<file path="config.mk">
export PLATFORM = ihp-sg13g2
export DESIGN_NAME = uart_rx_frame
export DESIGN_NICKNAME = d
export VERILOG_FILES = /design/src/rtl/uart_rx_frame.sv
export SDC_FILE = /design/constraint.sdc
export NUM_CORES = 1
export LEC_CHECK = 0
export BUFFER_PORTS_ARGS = -buffer_cell sg13g2_buf_4
export CORE_MARGIN = 17
export CORE_UTILIZATION = 57
export DETAILED_ROUTE_END_ITERATION = 16
export HOLD_SLACK_MARGIN = 0.08
export PLACE_DENSITY = 0.8
export SYNTH_ARGS = -nofsm -noshare
export SYNTH_HDL_FRONTEND = slang
export SYNTH_SLANG_ARGS = --single-unit
</file>
<file path="constraint.sdc">
create_clock -name i_clk -period 1.6 [get_ports i_clk]
set_clock_uncertainty 0.05 [all_clocks]
set_input_delay 0.32 -clock i_clk [delete_from_list [all_inputs] [get_ports i_clk]]
set_output_delay 0.32 -clock i_clk [all_outputs]
set_load 0.05 [all_outputs]
</file>
<file path="src/rtl/uart_rx_frame.sv">
// uart_rx_frame: oversampling serial receiver with parity/stop checks and a one-entry valid/ready output buffer
module uart_rx_frame #(
    parameter int CLKS_PER_BIT = 16,
    parameter int DATA_BITS    = 8,
    parameter int PARITY_EN    = 0,
    parameter int PARITY_ODD   = 0,
    parameter int STOP_BITS    = 1
) (
    input  logic                 i_clk,
    input  logic                 i_rst,
    input  logic                 i_rx,
    output logic [DATA_BITS-1:0] o_data,
    output logic                 o_valid,
    input  logic                 i_ready,
    output logic                 o_parity_err,
    output logic                 o_frame_err,
    output logic                 o_overrun,
    output logic                 o_busy
);
    localparam int CW = $clog2(CLKS_PER_BIT);
    localparam int BW = $clog2(DATA_BITS + 1);
    typedef enum logic [2:0] {IDLE, START, DATA, PARITY, STOP} state_t;
    state_t state, state_n;
    logic rx_meta, rx_s, perr, ferr, half, full, done, held;
    logic [CW-1:0] clk_cnt;
    logic [BW-1:0] bit_cnt;
    logic [DATA_BITS-1:0] shift;
    assign half = clk_cnt == CW'(CLKS_PER_BIT / 2 - 1);
    assign full = clk_cnt == CW'(CLKS_PER_BIT - 1);
    assign held = o_valid && !i_ready;
    assign o_busy = state != IDLE;
    always_comb begin
        state_n = state;
        done = 1'b0;
        case (state)
            IDLE:   state_n = rx_s ? IDLE : START;
            START:  state_n = half ? (rx_s ? IDLE : DATA) : START;
            DATA:   state_n = (full && bit_cnt == BW'(DATA_BITS - 1)) ? (PARITY_EN != 0 ? PARITY : STOP) : DATA;
            PARITY: state_n = full ? STOP : PARITY;
            STOP: begin
                done = full && bit_cnt == BW'(STOP_BITS - 1);
                state_n = done ? IDLE : STOP;
            end
            default: state_n = IDLE;
        endcase
    end
    always_ff @(posedge i_clk or posedge i_rst) begin
        if (i_rst) begin
            rx_meta <= 1'b1;
            rx_s    <= 1'b1;
            state   <= IDLE;
            clk_cnt <= '0;
            bit_cnt <= '0;
            shift   <= '0;
            perr    <= 1'b0;
            ferr    <= 1'b0;
        end else begin
            rx_meta <= i_rx;
            rx_s    <= rx_meta;
            state   <= state_n;
            clk_cnt <= (state == IDLE || state_n != state || full) ? '0 : clk_cnt + 1'b1;
            bit_cnt <= (state_n != state) ? '0 : (full ? bit_cnt + 1'b1 : bit_cnt);
            if (state == START) begin
                perr <= 1'b0;
                ferr <= 1'b0;
            end
            if (state == DATA && full) shift <= {rx_s, shift[DATA_BITS-1:1]};
            if (state == PARITY && full) perr <= rx_s ^ (^shift) ^ 1'(PARITY_ODD);
            if (state == STOP && full && !rx_s) ferr <= 1'b1;
        end
    end
    // the final stop sample is folded in directly since ferr only updates after it
    always_ff @(posedge i_clk or posedge i_rst) begin
        if (i_rst) begin
            o_data       <= '0;
            o_valid      <= 1'b0;
            o_parity_err <= 1'b0;
            o_frame_err  <= 1'b0;
            o_overrun    <= 1'b0;
        end else begin
            o_overrun <= done && held;
            if (done && !held) begin
                o_data       <= shift;
                o_parity_err <= perr;
                o_frame_err  <= ferr | ~rx_s;
                o_valid      <= 1'b1;
            end else if (o_valid && i_ready) begin
                o_valid <= 1'b0;
            end
        end
    end
endmodule

</file>
==> impl_metrics.csv, run 1 <==
group,metric,value,unit
worst_setup_path,worst_setup_path_end_kind,"flop",
synth,synth_fp_nets,148,
timing,maxSlewViolCount,0,
synth,synth_area_leaders,"dfrbpq_1 (59%), mux2_1 (9.9%), xnor2_1 (4.5%)",
placed_design,place_inst,167,
worst_setup_path,crit_chain,"nor4_1 -> nand2_1 -> nor2_1 -> buf_1 -> mux2_1",
power,p_leak,113,nW
synth,synth_commonest_cells,"dfrbpq_1 (35), nor2_1 (17), mux2_1 (16)",
synth,synth_top_area_cell,"dfrbpq_1",
cells_and_area,area_growth,13.4,%
routing,route.metal3.wl,1830,um
routing,via_count,1106,
synth,synth_warnings,1,
timing,hold_violations,0,
floorplanning,die_y,106,um
worst_setup_path,crit_type,"reg2reg",
timing,finalSetupViolations,0,
synth,ys.flop_type,"dfrbpq_1",
cells_and_area,nFillCells,230,
hold_path,min_path_type,"reg2reg",
cells_and_area,design_area,3320,sq um
synth,synthCells,144,
cells_and_area,final_cells,181,
cts,numCtsBuffers,9,
timing,hold_slack,154,ps
cts,htreeDepth,3,
cts,clockBufferDepth,2,
routing,metal2Wirelength,2240,um
floorplanning,die_w,106,um
timing,finalCritPeriodShare,87.6,%
cells_and_area,final_layout_size_suffix_gt1_share,14.9,%
routing,drc,0,
synth,synth_comb_area_leader,"simple AND/OR/NAND/NOR gates",
floorplanning,rows,18,
job,cap_violations,0,
worst_setup_path,crit_path_start_kind,"flop",
worst_setup_path,arrival,1450,ps
routing,finalWirelength,4210,um
routing,drtPass1Iterations,4,
outcome,status,"finished clean",
routing,viasPerCell,6.11,
timing,fmax,714,MHz
power,ir_worst_vdd,5.06,mV
synth,ys_seq_area_share,58.5,%
worst_setup_path,crit_path_top_delay_cell,"nor4_1",
cells_and_area,nets,182,
synth,syn_area_per_cell,20.3,sq um
global_routing,grt_pass1_vias,1166,
global_routing,grt.overflow.total,0,
routing,drtIter0Drc,65,
power,switching_share,20.6,%
cts,post-cts-setup-buffers,0,
cells_and_area,antenna-diode-count,0,
power,p_comb_share,12.8,%
worst_setup_path,required,1650,ps
timing,period_minus_slack,1400,ps
synth,synth_xor_area_share,6.44,%
power,seq_power_share,66.6,%
cts,clockRootBuffer,"buf_4",
cts,clk_latency,220,ps
synth,synth_seq_cells,35,
placed_design,port_buffers,16,
floorplanning,nWellTaps,0,
synth,yosysTopAreaCellShare,58.5,%
routing,avgRoutedWirePerCell,23.3,um
placed_design,gp_congestion,0.471,
placed_design,dpl_cell_area,3170,sq um
routing,metal4_length,144,um
global_routing,grt_usage,5.98,%
floorplanning,num_io_pins,17,
cts,cts.sinks,35,
floorplanning,core_area,4830,sq um
floorplanning,die_area,11200,sq um
synth,syn_area,2930,sq um
synth,yosys.area_share.simple,15.0,%
global_routing,grt_pass1_wl,7040,um
synth,synth.distinct_cells,26,
cts,cts_tree,"built",
routing,ant_nets,0,
worst_setup_path,max_stage_delay,260,ps
placed_design,dp_hpwl,3140,um
synth,synth_compound_area_share,5.63,%
synth,synthMuxAreaShare,10.6,%
power,clockPowerShare,20.6,%
timing,tns,0,ps
power,p_sw,420,uW
timing,slew_headroom,85.8,%
cells_and_area,final_util,68.8,%
power,p_int,1.62,mW
global_routing,grt_antenna_before_repair,0,
global_routing,grt_max_degree,9,
floorplanning,start_util,60.6,%
timing,drv_fanout,0,
cts,clk_pin_slew,40,ps
cts,cts_hold_buf,0,
synth,yosysMostFrequentCell,"dfrbpq_1",
timing,worstMarginPinSlew,355,ps
timing,rsz0062_at_grt,"false",
worst_setup_path,crit_fanout,8,
power,cellPowerDensity,614,nW/um^2
cts,post_cts_resized,0,
## flip-flops by register name (all words and copies together), names as in the netlist
name	cells
o_valid	1
o_frame_err	1
o_data	8
rx_meta	1
o_parity_err	1
state	3
o_overrun	1
ferr	1
perr	1
rx_s	1
clk_cnt	4
bit_cnt	4
shift	8
## routing by layer
| metal | GRT usage [%] | vias up | part of all wire (%) |
|---|---|---|---|
| Metal5 | 0 | - | 0 |
| Metal3 | 8.97 | 30 | 43 |
| Metal4 | 0.263 | 0 | 3.4 |
| Metal2 | 15.5 | 486 | 53 |
| Metal1 | - | 590 | - |
## layout make-up
cell class / instances / area (sq um) / area share [%]
flip-flops and latches: 35 / 1710 / 51.6
multi-input cells: 99 / 1100 / 33.2
repair buffers: 28 / 319 / 9.61
clock buffers: 9 / 131 / 3.93
clock inverters: 5 / 27.2 / 0.819
inverters: 5 / 27.2 / 0.819
## power groups by stage
stage               Clock, mW  Sequential, mW  Combinational (mW)
detailed placement          0            1.37               0.256
floorplan                   0            1.36               0.218
finish                  0.420            1.36               0.261
global route            0.469            1.37               0.297
CTS                     0.431            1.36               0.258
global placement            0            1.37               0.250
## stage by stage
step	worst slack, ps	power, mW
finish	199	2.04
global route	63.1	2.13
CTS	180	2.05
detailed placement	178	1.63
global placement	248	1.62
floorplan	415	1.58
## worst paths after layout
path / from / to / slack, ps / cells past startpoint
min: rx_meta / rx_s / 150 / 0
min reg2reg: rx_meta / rx_s / 150 / 0
min in group asynchronous: i_rst / rx_meta / 370 / 2
max in group asynchronous: i_rst / state[0] / 710 / 4
max reg2reg: bit_cnt[0] / o_data[6] / 200 / 5
max: bit_cnt[0] / o_data[6] / 200 / 5
## placed cells by master, fill, tap and decap left out, drive strengths merged
master   n
nor2    18
o21ai    9
nand2b   3
mux2    17
nor3     1
a21o     1
xor2     4
inv     10
a22oi    1
a21oi    5
dfrbpq  35
or2      1
nand3    7
buf     37
a221oi   1
nor2b    2
and4     1
and2     1
nand4    5
nand2   11
nor4     2
xnor2    9
## critical path, delay by kind of cell, from the launching register on
family,cells,cell delay [ps]
buffers and inverters,1,240
DFF,1,220
muxes,1,210
and+or+nand+nor,3,560
## cells by family (layout without fill, tap and decap cells)
group | after synthesis | after routing
xor gates and xnor gates | 13 | 13
buffers and inverters | 10 | 47
AOI/OAI and AO/OA | 17 | 17
DFF | 35 | 35
and+or+nand+nor | 52 | 52
muxes | 17 | 17
Note: power is estimated with default switching activity, not from simulation.
==> run 2: changes to the inputs <==
- ABC_AREA: default -> 1
==> run 2 against run 1 <==
Net effect:
- global-route usage grew 0.24 points
- non-clock buffer count shrank 3
- die area shrank 0.26%
- flip-flop and latch count is the same
- power shrank 4.0%
- first-iteration DRC count grew 38%
- hold slack lost 5.0 ps
- critical path depth grew 5
- sequential share of layout area grew 0.056 points
- area after synthesis shrank 0.37%
- wire length grew 4.5%
- highest routed layer unchanged
==> impl_metrics.csv, run 2 <==
group,metric,value,unit
timing,finalCritPeriodShare,82.7,%
synth,synth_warnings,1,
hold_path,hold_path.startpoint,"rx_meta",
worst_setup_path,r2r_start,"clk_cnt[0]",
synth,synth_compound_area_share,8.39,%
cells_and_area,final_common_cell,"dfrbpq_1",
routing,drtPass1Iterations,4,
synth,synth_comb_area_leader,"simple AND/OR/NAND/NOR gates",
routing,drtIter0Drc,90,
timing,drv_fanout,0,
cells_and_area,final_layout_size_suffix_gt1_share,15.0,%
global_routing,grt_pass1_wl,7370,um
synth,ys.flop_type,"dfrbpq_1",
synth,synth_commonest_cells,"dfrbpq_1 (35), inv_1 (27), nand2_1 (23)",
hold_path,min_path_type,"reg2reg",
synth,synth.distinct_cells,21,
worst_setup_path,r2r-end,"bit_cnt[1]",
cells_and_area,area_growth,13.7,%
floorplanning,die_w,106,um
power,total_power,1.96,mW
power,cellPowerDensity,589,nW/um^2
worst_setup_path,arrival,1370,ps
timing,maxSlewViolCount,0,
global_routing,grt_antenna_before_repair,0,
global_routing,grt_util_metal3,9.04,%
placed_design,gp_congestion,0.473,
floorplanning,die_area,11100,sq um
global_routing,grt.overflow.total,0,
power,clockPowerShare,21.1,%
worst_setup_path,crit_type,"reg2reg",
job,cap_violations,0,
synth,syn_area,2920,sq um
cts,htreeDepth,3,
cts,cts_hold_buf,0,
worst_setup_path,reg2reg_slack,280,ps
cells_and_area,design_area,3320,sq um
timing,finalSetupViolations,0,
routing,via_count,1186,
synth,synthMuxAreaShare,1.37,%
global_routing,grt_usage,6.22,%
routing,viasPerCell,5.73,
cts,post_cts_resized,0,
cells_and_area,nets,208,
placed_design,dpl_cell_area,3160,sq um
power,p_comb_share,14.2,%
synth,synth_top_area_cell,"dfrbpq_1",
timing,period_minus_slack,1320,ps
synth,synthCells,171,
synth,yosys.area_share.simple,18.6,%
global_routing,grt.busiest_layer,"Metal2",
cts,clockRootBuffer,"buf_4",
global_routing,grt_max_degree,9,
cells_and_area,reg_top3,"o_data: 8 flops, shift: 8 flops",
cts,post-cts-setup-buffers,0,
outcome,status,"finished clean",
routing,ant_nets,0,
worst_setup_path,crit_path_start_kind,"flop",
timing,fmax,756,MHz
cts,clk_pin_slew,40,ps
timing,hold_violations,0,
power,switching_share,20.4,%
power,ir_worst_vdd,7.37,mV
floorplanning,core_area,4830,sq um
worst_setup_path,worst_setup_path_end_kind,"flop",
synth,synth_seq_cells,35,
worst_setup_path,crit_path_start,"clk_cnt[0]",
power,p_int,1.56,mW
cts,numCtsBuffers,9,
worst_setup_path,crit_fanout,7,
cts,clk_latency,210,ps
cts,cts.sinks,35,
cells_and_area,antenna-diode-count,0,
placed_design,dp_hpwl,3410,um
global_routing,grtUsagemetal4,0,%
floorplanning,rows,18,
floorplanning,num_io_pins,17,
timing,slew_headroom,90.5,%
synth,syn_area_per_cell,17.1,sq um
global_routing,grtUsagemetal2,16.8,%
floorplanning,nWellTaps,0,
synth,synth_xor_area_share,5.97,%
power,seq_power_share,64.8,%
cells_and_area,most-common-layout-cells,"dfrbpq_1 (35), inv_1 (32), buf_4 (25), nand2_1 (23), nor2_1 (19)",
floorplanning,die_y,106,um
floorplanning,start_util,60.4,%
cts,cts_tree,"built",
synth,synth_fp_nets,175,
cts,clockBufferDepth,2,
power,p_leak,110,nW
synth,yosysTopAreaCellShare,58.7,%
timing,rsz0062_at_grt,"false",
worst_setup_path,setup.worst_path.end,"bit_cnt[1]",
timing,worstMarginPinSlew,238,ps
global_routing,grt_pass1_vias,1226,
routing,drc,0,
placed_design,port_buffers,16,
synth,yosysMostFrequentCell,"dfrbpq_1",
worst_setup_path,required,1640,ps
synth,synth_area_leaders,"dfrbpq_1 (59%), nand2_1 (5.7%), inv_1 (5.0%)",
routing,finalWirelength,4400,um
worst_setup_path,r2r_cells,10,
synth,ys_seq_area_share,58.7,%
timing,tns,0,ps
routing,avgRoutedWirePerCell,21.3,um
power,p_sw,400,uW
## run 2: worst min path at each step
stage	slack, ps	depth (start not counted)	endpoint
6_report	150	0	rx_s
5_1_grt	150	2	rx_meta
4_1_cts	150	0	rx_s
3_5_place_dp	140	0	rx_s
3_3_place_gp	130	0	rx_s
2_1_floorplan	130	0	rx_s
## run 2: power groups by stage
stage	sequential, mW	combinational (mW)	clock, mW
after detailed placement	1.28	0.278	0
final	1.27	0.278	0.412
after floorplan	1.27	0.212	0
after CTS	1.27	0.279	0.422
after global placement	1.28	0.271	0
after global routing	1.27	0.317	0.460
## run 2: kinds of logic after synthesis
kind of cell	count (synthesis)
flops	35
compound gates	25
mux	2
xor+xnor	12
simple gates	67
buf+inv	30
## run 2: cell type report
class                      count  area (sq um)
inverter                      27           147
clock buffer                   9           131
multi-input combinational    106          1000
clock inverter                 5          27.2
timing repair buffer          25           298
fill                         239          1510
sequential                    35          1710
## run 2: per-stage QoR
stage / util (%) / std cells / worst slack, ps / hold slack, ps
floorplan: - / 171 / 386 / 134
global placement: 65.4 / 193 / 377 / 135
detailed placement: 65.4 / 193 / 300 / 140
CTS: 68.7 / 207 / 289 / 152
global route: 68.7 / 207 / 85.6 / 154
finish: 68.7 / 207 / 277 / 149
## run 2: metal layers
layer / share of wire (%) / routed length (um)
Metal3: 41 / 1810
Metal2: 56 / 2480
Metal5: 0 / 0
Metal4: 2.7 / 120
## run 2: worst max-delay path: stages (launching register included)
cell and delay, ps:
dfrbpq_1 210, nand2_2 100, nor3_2 150, buf_1 200, nand2_1 100, nand2_1 60, nand2_1 60, nor2_1 70
nor2_1 60, nand2_1 90, nor2_1 60
==> run 3: changes to the inputs <==
- clock period: 1.6 -> 1.25 ns (I/O delays scaled with it)
==> run 3 against run 2 <==
Net effect:
- the run now ends with negative setup slack unresolved
- die area stayed put
- critical path depth is 1 higher
- non-clock buffer count grew 15
- power rose by 35%
- wire length increased by 9.0%
- design area is 6.3% higher
- via count increased by 8.4%
- largest power group unchanged
==> impl_metrics.csv, run 3 (synthesis results as in run 2) <==
group,metric,value,unit
routing,via_count,1286,
routing,drc,0,
timing,tns,-57.1,ps
floorplanning,num_io_pins,17,
cells_and_area,final_common_cell,"dfrbpq_1",
worst_setup_path,required,1300,ps
floorplanning,start_util,60.4,%
routing,avgRoutedWirePerCell,21.6,um
power,p_leak,109,nW
cts,cts.sinks,35,
timing,worstMarginPinSlew,235,ps
routing,ant_nets,0,
cells_and_area,final_util,73.0,%
timing,period_minus_slack,1270,ps
timing,finalCritPeriodShare,101,%
power,total_power,2.65,mW
global_routing,grt_pass1_wl,7500,um
timing,maxSlewViolCount,0,
floorplanning,die_y,106,um
routing,drtIter0Drc,116,
power,seq_power_share,62.0,%
power,ir_worst_vdd,7.54,mV
cts,clockRootBuffer,"buf_4",
cells_and_area,design_area,3530,sq um
power,switching_share,21.9,%
power,p_int,2.07,mW
placed_design,gp_congestion,0.474,
cells_and_area,nFillCells,192,
cells_and_area,final_cells,222,
global_routing,grt_antenna_before_repair,0,
power,cellPowerDensity,750,nW/um^2
timing,worst_slack,-15.4,ps
worst_setup_path,crit_type,"reg2reg",
timing,drv_fanout,0,
floorplanning,nWellTaps,0,
routing,viasPerCell,5.79,
timing,hold_slack,103,ps
floorplanning,core_area,4830,sq um
cts,cts_tree,"built",
cells_and_area,reg_top3,"o_data: 8 flops, shift: 8 flops",
power,p_sw,580,uW
cts,clk_pin_slew,40,ps
cts,htreeDepth,3,
routing,finalWirelength,4800,um
outcome,status,"complete, but fails checks",
global_routing,grt_max_degree,9,
worst_setup_path,worst_setup_path_end_kind,"flop",
cells_and_area,multi_input_comb_area,1050,sq um
routing,drtPass1Iterations,4,
cells_and_area,area_growth,20.9,%
timing,rsz0062_at_grt,"true",
floorplanning,die_w,106,um
timing,fmax,790,MHz
worst_setup_path,crit_path_start_kind,"flop",
cells_and_area,antenna-diode-count,0,
placed_design,pre_cts_ws,-40.2,ps
global_routing,grt_usage,6.26,%
timing,hold_violations,0,
outcome,violations,"negative setup slack",
cts,clk_latency,220,ps
cts,clockBufferDepth,2,
job,cap_violations,0,
placed_design,port_buffers,16,
cts,cts_hold_buf,0,
floorplanning,die_area,11100,sq um
floorplanning,rows,18,
hold_path,min_path_type,"in2reg",
power,p_comb_share,17.6,%
cts,numCtsBuffers,9,
cells_and_area,ff_latch_area,1720,sq um
global_routing,grt_pass1_vias,1247,
placed_design,dpl_cell_area,3210,sq um
placed_design,place_inst,199,
timing,finalSetupViolations,6,
timing,slew_headroom,90.6,%
worst_setup_path,crit_fanout,4,
cells_and_area,final_layout_size_suffix_gt1_share,25.7,%
placed_design,dp_hpwl,3350,um
power,clockPowerShare,20.4,%
global_routing,grt.overflow.total,0,
worst_setup_path,arrival,1320,ps
cells_and_area,nets,223,
cells_and_area,most-common-layout-cells,"dfrbpq_1 (30), inv_1 (29), buf_4 (26), nand2_1 (21), nor2_1 (17)",
==> run 3: changes by cell type in the layout (fill, tap and decap cells not counted), sizes merged <==
cell and change:
buf +15
==> run 3: power by group through the flow <==
stage / clock network (mW) / logic (mW) / registers [mW]
4_1_cts: 0.550 / 0.379 / 1.63
6_report: 0.540 / 0.467 / 1.64
2_1_floorplan: 0 / 0.272 / 1.63
3_3_place_gp: 0 / 0.352 / 1.64
3_5_place_dp: 0 / 0.366 / 1.64
5_1_grt: 0.597 / 0.518 / 1.65
==> run 3: critical path: stages, from the launching register on <==
cell and delay (ps):
dfrbpq_1 190, buf_1 130, nand2_1 90, nor3_2 130
nand2_1 110, nand2_1 50, nand2_1 80, nor2_2 60
nor2_2 50, nand3_1 60, buf_4 110, nor2b_1 40
==> run 3: worst paths after layout <==
path / cells after the start / from / slack (ps) / endpoint
worst max-delay path: 11 / bit_cnt[0] / -20 / clk_cnt[3]
worst min-delay path: 2 / i_rx / 100 / rx_meta
min in group asynchronous: 2 / i_rst / 290 / clk_cnt[0]
max in group asynchronous: 3 / i_rst / 560 / o_valid
worst min register to register: 0 / rx_meta / 150 / rx_s
worst max register to register: 11 / bit_cnt[0] / -20 / clk_cnt[3]
==> run 3: repair_timing <==
action                     4_1_cts  5_1_grt
setup endpoints to repair       11       26
setup buffers                    2        7
resized for setup                2       23
pin swaps                        0        6
==> run 3: layer usage <==
layer,vias up,GRT usage [%],routed length (um)
Metal5,-,0,0
Metal1,672,-,-
Metal4,0,0.573,374
Metal3,50,8.81,1910
Metal2,564,16.8,2510
==> run 3: final cells by class <==
| type | instances | share of cell area (%) |
|---|---|---|
| clock inverter | 5 | 0.771 |
| inverter | 27 | 4.32 |
| sequential | 35 | 48.8 |
| timing repair buffer | 40 | 12.5 |
| clock buffer | 9 | 3.70 |
| multi-input combinational | 106 | 29.9 |
